`src/rtl/alu_defs.sv`:
```
// Shared ALU opcode encodings and datapath widths for the ID/EX issue stage.
package alu_defs;
    localparam int DATA_W = 32;
    localparam int REG_AW = 5;
    localparam int OP_W   = 4;

    localparam logic [OP_W-1:0] ALU_ADD  = 4'b0000;
    localparam logic [OP_W-1:0] ALU_SUB  = 4'b0001;
    localparam logic [OP_W-1:0] ALU_SLT  = 4'b0010;
    localparam logic [OP_W-1:0] ALU_NOT  = 4'b0011;
    localparam logic [OP_W-1:0] ALU_AND  = 4'b0100;
    localparam logic [OP_W-1:0] ALU_OR   = 4'b0101;
    localparam logic [OP_W-1:0] ALU_XOR  = 4'b0110;
    localparam logic [OP_W-1:0] ALU_SLL  = 4'b0111;
    localparam logic [OP_W-1:0] ALU_SRL  = 4'b1000;
    localparam logic [OP_W-1:0] ALU_MOVE = 4'b1001;
endpackage

```
`src/rtl/id_ex_issue_fwd_mux.sv`:
```
// Operand forwarding mux: picks the youngest in-flight result for register r.
module fwd_mux
    import alu_defs::*;
#(
    parameter int DW = DATA_W,
    parameter int AW = REG_AW
) (
    input  logic [AW-1:0] r,
    input  logic [DW-1:0] v,
    input  logic          ex_mem_reg_write,
    input  logic [AW-1:0] ex_mem_rd,
    input  logic [DW-1:0] ex_mem_result,
    input  logic          mem_wb_reg_write,
    input  logic [AW-1:0] mem_wb_rd,
    input  logic [DW-1:0] mem_wb_result,
    output logic [DW-1:0] q
);
    // r0 is hardwired zero, so writes to it never forward.
    always_comb begin
        q = v;
        if (r != '0) begin
            if (ex_mem_reg_write && ex_mem_rd == r)
                q = ex_mem_result;
            else if (mem_wb_reg_write && mem_wb_rd == r)
                q = mem_wb_result;
        end
    end
endmodule

```
`src/rtl/id_ex_issue.sv`:
```
// ID/EX pipeline register with operand forwarding, load-use stall and bubble insertion.
module id_ex_issue
    import alu_defs::*;
#(
    parameter int DW  = DATA_W,
    parameter int AW  = REG_AW,
    parameter int OPW = OP_W
) (
    input  logic           clk,
    input  logic           rst_n,
    input  logic           id_valid,
    input  logic [OPW-1:0] id_aluop,
    input  logic [4:0]     id_shamt,
    input  logic [AW-1:0]  id_rs,
    input  logic [AW-1:0]  id_rt,
    input  logic [AW-1:0]  id_rd,
    input  logic [DW-1:0]  id_rs_data,
    input  logic [DW-1:0]  id_rt_data,
    input  logic [DW-1:0]  id_imm,
    input  logic           id_use_imm,
    input  logic           id_uses_rt,
    input  logic           id_reg_write,
    input  logic           id_mem_read,
    input  logic           id_mem_write,
    input  logic           hold,
    input  logic           flush,
    input  logic           ex_mem_reg_write,
    input  logic [AW-1:0]  ex_mem_rd,
    input  logic [DW-1:0]  ex_mem_result,
    input  logic           mem_wb_reg_write,
    input  logic [AW-1:0]  mem_wb_rd,
    input  logic [DW-1:0]  mem_wb_result,
    output logic           stall,
    output logic           ex_valid,
    output logic [OPW-1:0] aluop_selector,
    output logic [4:0]     shamt,
    output logic [DW-1:0]  alu_in1,
    output logic [DW-1:0]  alu_in2,
    output logic [AW-1:0]  ex_rd,
    output logic           ex_reg_write,
    output logic           ex_mem_read,
    output logic           ex_mem_write,
    output logic [DW-1:0]  ex_store_data,
    output logic [15:0]    bubble_count
);
    typedef struct packed {
        logic           valid;
        logic [OPW-1:0] aluop;
        logic [4:0]     shamt;
        logic [AW-1:0]  rs;
        logic [AW-1:0]  rt;
        logic [AW-1:0]  rd;
        logic [DW-1:0]  rs_data;
        logic [DW-1:0]  rt_data;
        logic [DW-1:0]  imm;
        logic           use_imm;
        logic           reg_write;
        logic           mem_read;
        logic           mem_write;
    } ex_regs_t;

    ex_regs_t ex, id_fields;
    logic     hazard;
    logic [DW-1:0] rs_fwd, rt_fwd;

    // Control bits are qualified by id_valid so an empty slot never writes.
    always_comb begin
        id_fields           = '0;
        id_fields.valid     = id_valid;
        id_fields.aluop     = id_aluop;
        id_fields.shamt     = id_shamt;
        id_fields.rs        = id_rs;
        id_fields.rt        = id_rt;
        id_fields.rd        = id_rd;
        id_fields.rs_data   = id_rs_data;
        id_fields.rt_data   = id_rt_data;
        id_fields.imm       = id_imm;
        id_fields.use_imm   = id_use_imm;
        id_fields.reg_write = id_reg_write & id_valid;
        id_fields.mem_read  = id_mem_read  & id_valid;
        id_fields.mem_write = id_mem_write & id_valid;
    end

    // A load in EX cannot forward in time for the instruction directly behind it.
    assign hazard = id_valid && ex.valid && ex.mem_read && (ex.rd != '0) &&
                    ((ex.rd == id_rs) || (id_uses_rt && ex.rd == id_rt));

    // Gated by rst_n so stall drops the instant reset asserts, even under hold.
    assign stall = rst_n & (hold | (hazard & ~flush));

    always_ff @(posedge clk or negedge rst_n) begin
        if (!rst_n) begin
            ex           <= '0;
            bubble_count <= '0;
        end else if (!hold) begin
            if (flush) begin
                ex <= '0;
            end else if (hazard) begin
                ex <= '0;
                if (bubble_count != 16'hFFFF)
                    bubble_count <= bubble_count + 16'd1;
            end else begin
                ex <= id_fields;
            end
        end
    end

    fwd_mux #(.DW(DW), .AW(AW)) u_fwd_rs (
        .r(ex.rs), .v(ex.rs_data),
        .ex_mem_reg_write(ex_mem_reg_write), .ex_mem_rd(ex_mem_rd), .ex_mem_result(ex_mem_result),
        .mem_wb_reg_write(mem_wb_reg_write), .mem_wb_rd(mem_wb_rd), .mem_wb_result(mem_wb_result),
        .q(rs_fwd)
    );

    fwd_mux #(.DW(DW), .AW(AW)) u_fwd_rt (
        .r(ex.rt), .v(ex.rt_data),
        .ex_mem_reg_write(ex_mem_reg_write), .ex_mem_rd(ex_mem_rd), .ex_mem_result(ex_mem_result),
        .mem_wb_reg_write(mem_wb_reg_write), .mem_wb_rd(mem_wb_rd), .mem_wb_result(mem_wb_result),
        .q(rt_fwd)
    );

    assign ex_valid       = ex.valid;
    assign aluop_selector = ex.aluop;
    assign shamt          = ex.shamt;
    assign ex_rd          = ex.rd;
    assign ex_reg_write   = ex.reg_write;
    assign ex_mem_read    = ex.mem_read;
    assign ex_mem_write   = ex.mem_write;
    assign alu_in1        = rs_fwd;
    assign alu_in2        = ex.use_imm ? ex.imm : rt_fwd;
    assign ex_store_data  = rt_fwd;
endmodule

```
`config.mk`:
```
export PLATFORM = asap7
export DESIGN_NAME = id_ex_issue
export DESIGN_NICKNAME = d
export VERILOG_FILES = /design/src/rtl/alu_defs.sv /design/src/rtl/id_ex_issue_fwd_mux.sv /design/src/rtl/id_ex_issue.sv
export SDC_FILE = /design/constraint.sdc
export NUM_CORES = 1
export LEC_CHECK = 0
export BUFFER_PORTS_ARGS = -buffer_cell BUFx2_ASAP7_75t_R
export CORE_MARGIN = 1.5
export CORE_UTILIZATION = 48
export CORNER = BC
export CTS_BUF_LIST = BUFx4_ASAP7_75t_R BUFx8_ASAP7_75t_R
export DETAILED_ROUTE_END_ITERATION = 10
export PLACE_DENSITY = 0.8
export SKIP_LAST_GASP = 1
export SLEW_MARGIN = 5
export SYNTH_ARGS = -nofsm -noshare
export SYNTH_HDL_FRONTEND = slang
export SYNTH_SLANG_ARGS = --single-unit
```
`constraint.sdc`:
```
# times in ps, capacitances in fF
create_clock -name clk -period 208 [get_ports clk]
set_input_delay 10.4 -clock clk [delete_from_list [all_inputs] [get_ports clk]]
set_output_delay 10.4 -clock clk [all_outputs]
set_load 3 [all_outputs]
```
==> results of run 1 <==
## sequential cells by signal, indices dropped and copies added, names as in the netlist, 4 cells and up
name	cells
aluop_selector	4
shamt	5
ex	107
bubble_count	16
ex_rd	5
## cells by family (layout without fill, tap and decap cells)
family / count (synthesis) / in the layout / synth area share, %
AOI/OAI and AO/OA: 301 / 301 / 30.4
xor gates and xnor gates: 33 / 33 / 4.41
buffers and inverters: 228 / 1118 / 10.2
DFF: 141 / 141 / 43.7
other: 1 / 141 / 0.0358
and+or+nand+nor: 150 / 153 / 11.2
## cells in the final DEF, fill, tap and decap left out, types with 29 or more instances in the layout
cell type,synthesis,final
TIEHIx1,1,141
BUFx3,5,101
NAND2x2,0,29
AO22x2,0,163
AO221x1,32,32
OA21x2,36,36
BUFx6f,1,74
AO21x1,35,34
AND2x2,37,37
INVx1,147,147
BUFx2,75,751
DFFASRHQNx1,141,141
AND3x1,32,32
## worst min-delay path, stage by stage
cell and delay [ps]:
BUFx2 11, BUFx2 14, BUFx2 13, BUFx2 12, AO22x2 13
## how the worst min path moves through the flow
| stage | start | endpoint | slack [ps] | cells past startpoint |
|---|---|---|---|---|
| after floorplan | rst_n | aluop_selector[0] | -7 | 0 |
| after global placement | rst_n | bubble_count[4] | 16 | 1 |
| after detailed placement | rst_n | bubble_count[4] | 16 | 1 |
| after CTS | id_imm[22] | ex[26] | -16 | 4 |
| after global routing | id_rs[4] | ex[114] | 0.5 | 5 |
| final | id_rs[0] | ex[110] | 4 | 5 |
## per-layer routing
layer | global-route usage, % | share of wire, %
M6 | 0 | 0
M5 | 5.66 | 7.7
M2 | 32.2 | 26
M4 | 6.26 | 17
M7 | 0 | 0
M3 | 32.5 | 50
## layout make-up
| type | count | share of cell area [%] |
|---|---|---|
| Tap cell | 116 | 1.59 |
| Tie cell | 141 | 2.90 |
| Clock inverter | 14 | 0.828 |
| Timing Repair Buffer | 939 | 36.4 |
| Inverter | 147 | 3.02 |
| Clock buffer | 18 | 1.41 |
| Multi-Input combinational cell | 487 | 28.8 |
| Sequential cell | 141 | 25.1 |
## timing repair
action                                  in CTS  in global routing
pin swaps                                   81                120
setup buffers                               20                  6
gates resized for setup                    207                115
hold endpoints to repair                   179                 98
hold buffers                               304                184
cloned                                      25                  0
endpoints found under the setup margin     238                238
## per-stage QoR
| stage | setup TNS (ps) | power (mW) | setup slack, ps | utilization (%) | hold WS, ps |
|---|---|---|---|---|---|
| after floorplan | -1933 | 1.36 | -25.3 | - | -6.50 |
| after global placement | -3133 | 1.64 | -33.6 | 64.3 | 16.0 |
| after detailed placement | -3781 | 1.64 | -36.6 | 64.3 | 16.2 |
| after CTS | -11681 | 2.74 | -98.2 | 79.4 | -15.5 |
| after global routing | -15395 | 2.97 | -109 | 85.4 | 0.526 |
| final | -13938 | 2.92 | -105 | 85.4 | 3.56 |
## power by group
group / internal, mW / switching (mW)
registers: 0.789 / 0.0496
logic: 0.655 / 0.540
clock network: 0.420 / 0.469
total: 1.86 / 1.06
==> impl_metrics.ini, run 1 <==
[final_layout]
layout.cells.non_filler = 2003
num_antenna_cells = 0
regArea_um2 = 53.5
fillers = 815
drive_gt1_share_pct = 67.6
multi_input_area_um2 = 61.3
syn_to_final_growth_pct = 74.2
final_nets = 2080
finalInstanceArea_um2 = 213

[drt]
route.m4.wl_um = 949
routedWlPerCell_um = 2.85
wl_m3_mm = 2.85
routed_wl_mm = 5.71
avgViaCountPerCell = 7.47
drtAntennaViolNets = 0
first_iter_violations = 415
remaining_drc_errors = 0
num_vias = 15000
wl_m2_mm = 1.46
dr.pass1.iters = 5

[yosys]
synth_top_cells_by_area = DFFASRHQNx1 (44%), AO22x1 (18%), INVx1 (5.3%)
synth_cells = 854
synth.cell_area_um2 = 122
async_reset_ff_share_pct = 100
yosysMostFrequentCell = AO22x1
avgSynthCellArea_um2 = 0.143
yosys.area.top_type = DFFASRHQNx1
yosysTopAreaCellShare_pct = 43.7
yosys-top-cells-count = AO22x1 (171), INVx1 (147), DFFASRHQNx1 (141)
ys_warn_count = 1
dominantRegCellSynth = DFFASRHQNx1
synth.yosys.seq_area_share_pct = 43.7
synth_seq_cells = 141
ys_types = 33

[timing]
setup_viol = 238
drv_slew = 0
clock.fmax_mhz = 3190
hold_viol = 0
fin_skew_ps = 4.80
max-slew-margin-rel_pct = 12.7
period_needed_ps = 313
grt_setup_unrepaired = yes
setup_ws_ps = -105
fin_crit_sh_pct = 151
worstMarginPinSlew_ps = 279

[die]
num_rows = 58
fp.dieArea_um2 = 360
die_width_um = 19.0
pin_count = 337
die_y_um = 19.0
core_area_um2 = 249
start_util_pct = 49.0

[worst_setup_path]
regToRegStartpoint = ex_rd[1]
crit_end = alu_in1[24]
rrSetupSlack_ps = -53
path_buf_inv = 3
cp_max_fo = 10
start_kind = flip-flop
cp_top_family = simple AND/OR/NAND/NOR gates
worstSetupEndpointType = primary output
path_depth = 9
crit_chain = XNOR2x2, OR4x1, OR3x1, AO21x2, BUFx3, BUFx16f, NAND2x2, OA21x2, BUFx2
rr_worst_depth = 7
slowest_stage = DFFASRHQNx1
startpoint = ex[112]
crit_arrival_ps = 303
r2r_end = bubble_count[6]
worstSetupPathType = reg2out
cpPeakStageDelay_ps = 50
cp.required_ps = 198

[global_routing]
grt_pass1_vias = 12300
grt_overflow_total = 0
track_usage_pct = 15.7
grt_start_max_net_pins = 87
grt_pass1_wl_mm = 7.16

[status]
status = finished, violations left
failed_checks = negative setup slack

[min_path]
hold_path_class = in2reg

[cts]
clockBufferDepth = 2
cts_root_buffer = BUFx4
path_clk_slew_ps = 15
insertion_delay_ps = 59
cts.htree.levels = 4
numCtsBuffers = 17
cts_tree = done
clock_sinks = 141

[flow_run]
max_cap_violations = 0

[place]
gp_congestion = 0.588
dp_hpwl_mm = 2.92
dpl_cell_area_um2 = 160
portBuffers = 336
post-place-cells = 1440

[power]
pwr_density_cell_nw_per_um2 = 13700
vdd_ir_drop_max_uv = 6740
p_leak_nw = 122
Power figures use the tool's default switching activity.
==> run 2, diff against run 1 <==
--- a/config.mk
+++ b/config.mk
@@ -7,13 +7,15 @@
 export LEC_CHECK = 0
 export BUFFER_PORTS_ARGS = -buffer_cell BUFx2_ASAP7_75t_R
 export CORE_MARGIN = 1.5
-export CORE_UTILIZATION = 48
+export CORE_UTILIZATION = 49
 export CORNER = BC
 export CTS_BUF_LIST = BUFx4_ASAP7_75t_R BUFx8_ASAP7_75t_R
 export DETAILED_ROUTE_END_ITERATION = 10
-export PLACE_DENSITY = 0.8
+export PLACE_DENSITY = 0.81
 export SKIP_LAST_GASP = 1
 export SLEW_MARGIN = 5
 export SYNTH_ARGS = -nofsm -noshare
 export SYNTH_HDL_FRONTEND = slang
+export SYNTH_HIERARCHICAL = 1
+export SYNTH_MINIMUM_KEEP_SIZE = 0
 export SYNTH_SLANG_ARGS = --single-unit
==> run 2 against run 1 <==
  * The flow still finishes with violations (negative setup slack)
  * Cell area up 3.6%
  * Largest power group unchanged
  * Global-route usage decreased by 0.68 points
  * Maximum frequency fell by 8.0%
  * Power grew 1.4%
==> impl_metrics.ini, run 2 <==
[status]
status = finished, violations left
failed_checks = negative setup slack

[final_layout]
syn_to_final_growth_pct = 67.8
final_common_cell = BUFx2
utilization_pct = 83.3
top_register = ex
largest_reg_flops = 107
final_nets = 2084
reg.largest.list = ex (107), bubble_count (16)
num_antenna_cells = 0
layout.cells.non_filler = 2011
layout_common_cells = BUFx2 (754), INVx1 (141), DFFASRHQNx1 (141), TIEHIx1 (141), AO32x1 (125)
fillers = 883
finalInstanceArea_um2 = 221
drive_gt1_share_pct = 64.8

[power]
p_int_mw = 1.85
p_comb_share_pct = 40.0
switching_power_mw = 1.12
switching_share_pct = 37.7
vdd_ir_drop_max_uv = 6840
p_leak_nw = 136
pwr_density_cell_nw_per_um2 = 13400
p_seq_share_pct = 27.7
power.share.clock_pct = 32.3
total_power_mw = 2.96

[timing]
hold_ws_ps = 0.545
fin_skew_ps = 6.28
worstMarginPinSlew_ps = 194
hold_viol = 0
fin_crit_sh_pct = 164
max-slew-margin-rel_pct = 39.5
grt_setup_unrepaired = yes
clock.fmax_mhz = 2940
setup_ws_ps = -133
setup_viol = 238
fin_tns_setup_ps = -18820
drv_slew = 0
period_needed_ps = 341

[die]
die_y_um = 19.4
start_util_pct = 49.6
pin_count = 337
num_rows = 60
die_width_um = 19.4
fp.dieArea_um2 = 376
core_area_um2 = 265

[yosys]
synth_seq_cells = 141
synth-xor-area-share_pct = 4.38
ys_types = 32
ys_warn_count = 34
synthAdderAreaFrac_pct = 0
yosysTopAreaCellShare_pct = 40.6
synth.yosys.seq_area_share_pct = 40.6
synth_cells = 878
synth_comb_area_leader = compound AO/OA/AOI/OAI gates
synth.cell_area_um2 = 131
yosys-top-cells-count = INVx1 (148), DFFASRHQNx1 (141), AO32x1 (125)
yosys.area.top_type = DFFASRHQNx1
synth_top_cells_by_area = DFFASRHQNx1 (41%), AO32x1 (11%), OA31x2 (11%)
synth_compound_area_share_pct = 32.3
dominantRegCellSynth = DFFASRHQNx1
avgSynthCellArea_um2 = 0.150
yosys.area_share.simple_pct = 10.7
yosysMostFrequentCell = INVx1
async_reset_ff_share_pct = 100

[cts]
clock_sinks = 141
path_clk_slew_ps = 16
cts_root_buffer = BUFx4
insertion_delay_ps = 62
numCtsBuffers = 17
cts.htree.levels = 4
clockBufferDepth = 2
cts_tree = done

[place]
portBuffers = 336
post-place-cells = 1462
pre_cts_ws_ps = -48.9
dpl_cell_area_um2 = 166
dp_hpwl_mm = 3.16
gp_congestion = 0.571

[min_path]
hold_end = ex[59]
hold_path_class = in2reg
min_path_cells = 5
hold_start = id_rt_data[23]

[flow_run]
max_cap_violations = 0

[worst_setup_path]
path_buf_inv = 4
crit_chain = INVx2, XOR2x2, OR4x1, BUFx6f, BUFx12f, OR3x1, OA31x2, OA22x2, AND2x2, AO21x2, BUFx2
crit_arrival_ps = 330
start_kind = flip-flop
r2r_end = ex[105]
regToRegStartpoint = ex_rd[3]
cp.required_ps = 198
cpPeakStageDelay_ps = 45
cp_top_family = simple AND/OR/NAND/NOR gates
cp_max_fo = 15
worstSetupEndpointType = primary output
rr_worst_depth = 10
worstSetupPathType = reg2out
rrSetupSlack_ps = -72
slowest_stage = DFFASRHQNx1

[global_routing]
grt_pass1_vias = 12700
track_usage_pct = 15.0
grt_overflow_total = 0
grt_pass1_wl_mm = 7.19
grt_start_max_net_pins = 101

[drt]
num_vias = 15300
avgViaCountPerCell = 7.59
remaining_drc_errors = 0
drtAntennaViolNets = 0
first_iter_violations = 492
routedWlPerCell_um = 3.00
routed_wl_mm = 6.03
dr.pass1.iters = 4
## run 2: cell type report
class	count	area [um^2]	share of cell area, %
Timing Repair Buffer	944	81.6	37.0
Multi-Input combinational cell	485	63.1	28.6
Sequential cell	141	53.5	24.2
Inverter	148	6.58	2.98
Tie cell	141	6.17	2.79
Tap cell	120	3.50	1.59
Clock inverter	15	3.38	1.53
Clock buffer	17	2.90	1.31
## run 2: worst register-to-register path: cells and delay by family (launching register included)
family                    cells  stage delay, ps
buffers and inverters         5              76
and+or+nand+nor               2              73
DFF                           1              56
AOI/OAI and AO/OA             2              36
xor gates and xnor gates      1              31
## run 2: logic make-up (layout without fill, tap and decap cells)
kind of cell | count (synthesis) | count (layout)
AND/OR/NAND/NOR | 151 | 151
XOR/XNOR | 35 | 35
other | 1 | 141
AO/OA/AOI/OAI | 299 | 299
flip-flops | 141 | 141
buffers and inverters | 251 | 1124
## run 2: how the worst max path moves through the flow
stage	slack, ps	cells past startpoint	from	to
after detailed placement	-49	11	ex[107]	alu_in2[10]
after floorplan	-31	7	ex_rd[4]	bubble_count[13]
after CTS	-113	11	ex[106]	alu_in2[10]
after global placement	-46	10	ex[109]	alu_in2[21]
after global routing	-137	11	ex[108]	alu_in2[10]
final	-133	11	ex[108]	alu_in2[10]
## run 2: layer usage
metal	vias to the layer above	global-route usage, %	share of wire (%)	routed length, um
M7	-	0	0	0
M2	7865	29.3	26	1540
M5	0	5.26	7.8	472
M6	0	0	0	0
M1	5055	-	-	-
M3	1973	31.8	50	3040
M4	364	6.92	16	978
## run 2: power by group through the flow
stage	combinational, mW	clock [mW]	sequential [mW]
3_3_place_gp	0.839	0	0.834
2_1_floorplan	0.546	0	0.833
5_1_grt	1.21	0.981	0.823
3_5_place_dp	0.845	0	0.835
6_report	1.18	0.957	0.822
4_1_cts	1.04	0.941	0.818
## run 2: what timing repair did
item | CTS | global route
cloned | 13 | 17
hold buffers | 305 | 164
endpoints found under the setup margin | 238 | 238
endpoints found under the hold margin | 217 | 94
resized for setup | 131 | 103
pin swaps | 38 | 158
setup buffers | 16 | 10
==> run 3, diff against run 2 <==
--- a/config.mk
+++ b/config.mk
@@ -7,11 +7,11 @@
 export LEC_CHECK = 0
 export BUFFER_PORTS_ARGS = -buffer_cell BUFx2_ASAP7_75t_R
 export CORE_MARGIN = 1.5
-export CORE_UTILIZATION = 49
+export CORE_UTILIZATION = 54
 export CORNER = BC
 export CTS_BUF_LIST = BUFx4_ASAP7_75t_R BUFx8_ASAP7_75t_R
 export DETAILED_ROUTE_END_ITERATION = 10
-export PLACE_DENSITY = 0.81
+export PLACE_DENSITY = 0.84
 export SKIP_LAST_GASP = 1
 export SLEW_MARGIN = 5
 export SYNTH_ARGS = -nofsm -noshare
==> constraint.sdc (replaced) <==
# times in ps, capacitances in fF
create_clock -name clk -period 350 [get_ports clk]
set_input_delay 17.5 -clock clk [delete_from_list [all_inputs] [get_ports clk]]
set_output_delay 17.5 -clock clk [all_outputs]
set_load 3 [all_outputs]
==> run 3 against run 2 <==
  * The run now ends clean
  * Wire length shrank 23%
  * Setup slack gained 140 ps
  * Die area shrank 7.9%
  * Largest cell class is now multi-input combinational cells
  * Largest power group unchanged
==> impl_metrics.ini, run 3 (synthesis results as in run 2) <==
[status]
status = complete, no violations

[worst_setup_path]
crit_arrival_ps = 323
worstSetupPathType = reg2out
cp_max_fo = 22
cp.required_ps = 333
start_kind = flip-flop
worstSetupEndpointType = primary output

[timing]
hold_viol = 0
worstMarginPinSlew_ps = 200
fin_skew_ps = 5.04
fin_crit_sh_pct = 97.2
period_needed_ps = 340
setup_viol = 0
hold_ws_ps = 3.62
drv_slew = 0
max-slew-margin-rel_pct = 37.4
setup_ws_ps = 9.66
clock.fmax_mhz = 2940
fin_tns_setup_ps = 0
grt_setup_unrepaired = no

[die]
pin_count = 337
num_rows = 57
start_util_pct = 54.9
fp.dieArea_um2 = 346
core_area_um2 = 239
die_width_um = 18.6
die_y_um = 18.6

[cts]
cts_tree = done
numCtsBuffers = 17
path_clk_slew_ps = 15
clock_sinks = 141
insertion_delay_ps = 59
cts.htree.levels = 4
clockBufferDepth = 2
cts_root_buffer = BUFx4

[final_layout]
drive_gt1_share_pct = 58.6
layout_common_cells = BUFx2 (715), INVx1 (145), DFFASRHQNx1 (141), TIEHIx1 (141), AO32x1 (125)
finalInstanceArea_um2 = 192
final_common_cell = BUFx2
reg.largest.list = ex (107), bubble_count (16)
largest_reg_flops = 107
num_antenna_cells = 0
top_register = ex
final_nets = 1889
utilization_pct = 80.1
syn_to_final_growth_pct = 45.8

[drt]
first_iter_violations = 464
drtAntennaViolNets = 0
remaining_drc_errors = 0
routed_wl_mm = 4.66
avgViaCountPerCell = 7.52
num_vias = 13600
routedWlPerCell_um = 2.58
dr.pass1.iters = 4

[flow_run]
max_cap_violations = 0

[power]
pwr_density_cell_nw_per_um2 = 8280
p_leak_nw = 98.4
vdd_ir_drop_max_uv = 3510

[min_path]
hold_path_class = in2reg

[global_routing]
grt_pass1_wl_mm = 6.46
grt_overflow_total = 0
track_usage_pct = 14.6
grt_pass1_vias = 11900
grt_start_max_net_pins = 125

[place]
portBuffers = 336
gp_congestion = 0.573
pre_cts_ws_ps = 60.9
dpl_cell_area_um2 = 159
dp_hpwl_mm = 2.86
## run 3: cell count changes in the layout (fill, tap and decap cells not counted), moves of 2 or more
cell / delta
BUFx6f: -78
BUFx3: -48
BUFx2: -39
AO21x1: +32
AO21x2: -32
BUFx12f: -28
BUFx4f: -4
CKINVDCx6p67: -4
INVx1: +4
INVx3: +4
CKINVDCx5p33: -3
INVx2: -3
INVx4: +2
## run 3: cell type report
| type | instances | area, um^2 |
|---|---|---|
| multi-input cells | 485 | 62.5 |
| repair buffers | 749 | 55.7 |
| flip-flops and latches | 141 | 53.5 |
| fillers | 949 | 47.6 |
| inverters | 148 | 6.52 |
| tie cells | 141 | 6.17 |
| well taps | 114 | 3.32 |
| clock buffers | 17 | 2.90 |
| clock inverters | 13 | 1.12 |
## run 3: worst paths after layout
check | start | endpoint | slack, ps | cells past startpoint
worst max-delay path | ex[106] | alu_in2[16] | 10 | 10
worst min-delay path | hold | aluop_selector[1] | 4 | 4
worst max register to register | ex_rd[1] | ex[80] | 35 | 8
worst min register to register | bubble_count[15] | bubble_count[15] | 43 | 1
max in group asynchronous | rst_n | ex[45] | 281 | 5
min in group asynchronous | rst_n | ex[18] | 10 | 5
## run 3: per-layer routing
metal  GRT usage [%]  vias up  routed length (um)
M1                 -     4663                   -
M2              30.0     7027                1230
M3              29.6     1646                2320
M4              6.18      262                 805
M5              6.15        0                 316
M6                 0        0                   0
M7                 0        -                   0
## run 3: worst max-delay path: stages (launching register included)
cell         delay, ps
DFFASRHQNx1         39
INVx1               14
INVx1               12
AO222x2             32
OR4x1               35
BUFx6f              23
OA31x2              24
OA22x2              20
AND2x2              15
AO21x1              17
BUFx2               18
## run 3: report_power, final
| part | internal, mW | switching (mW) |
|---|---|---|
| logic | 0.301 | 0.296 |
| registers | 0.471 | 0.0170 |
| clock network | 0.237 | 0.267 |
| total | 1.01 | 0.579 |
## run 3: metrics by stage
stage | total power [mW] | std cells
3_3_place_gp | 0.962 | 1393
4_1_cts | 1.54 | 1712
5_1_grt | 1.62 | 1808
2_1_floorplan | 0.813 | 1018
3_5_place_dp | 0.966 | 1393
6_report | 1.59 | 1808
## run 3: repair_timing
action,4_1_cts,5_1_grt
hold buffers,286,94
setup endpoints to repair,18,46
gates cloned,0,1
setup buffers,3,1
pin swaps,1,1
resized for setup,4,11
hold endpoints to repair,154,36
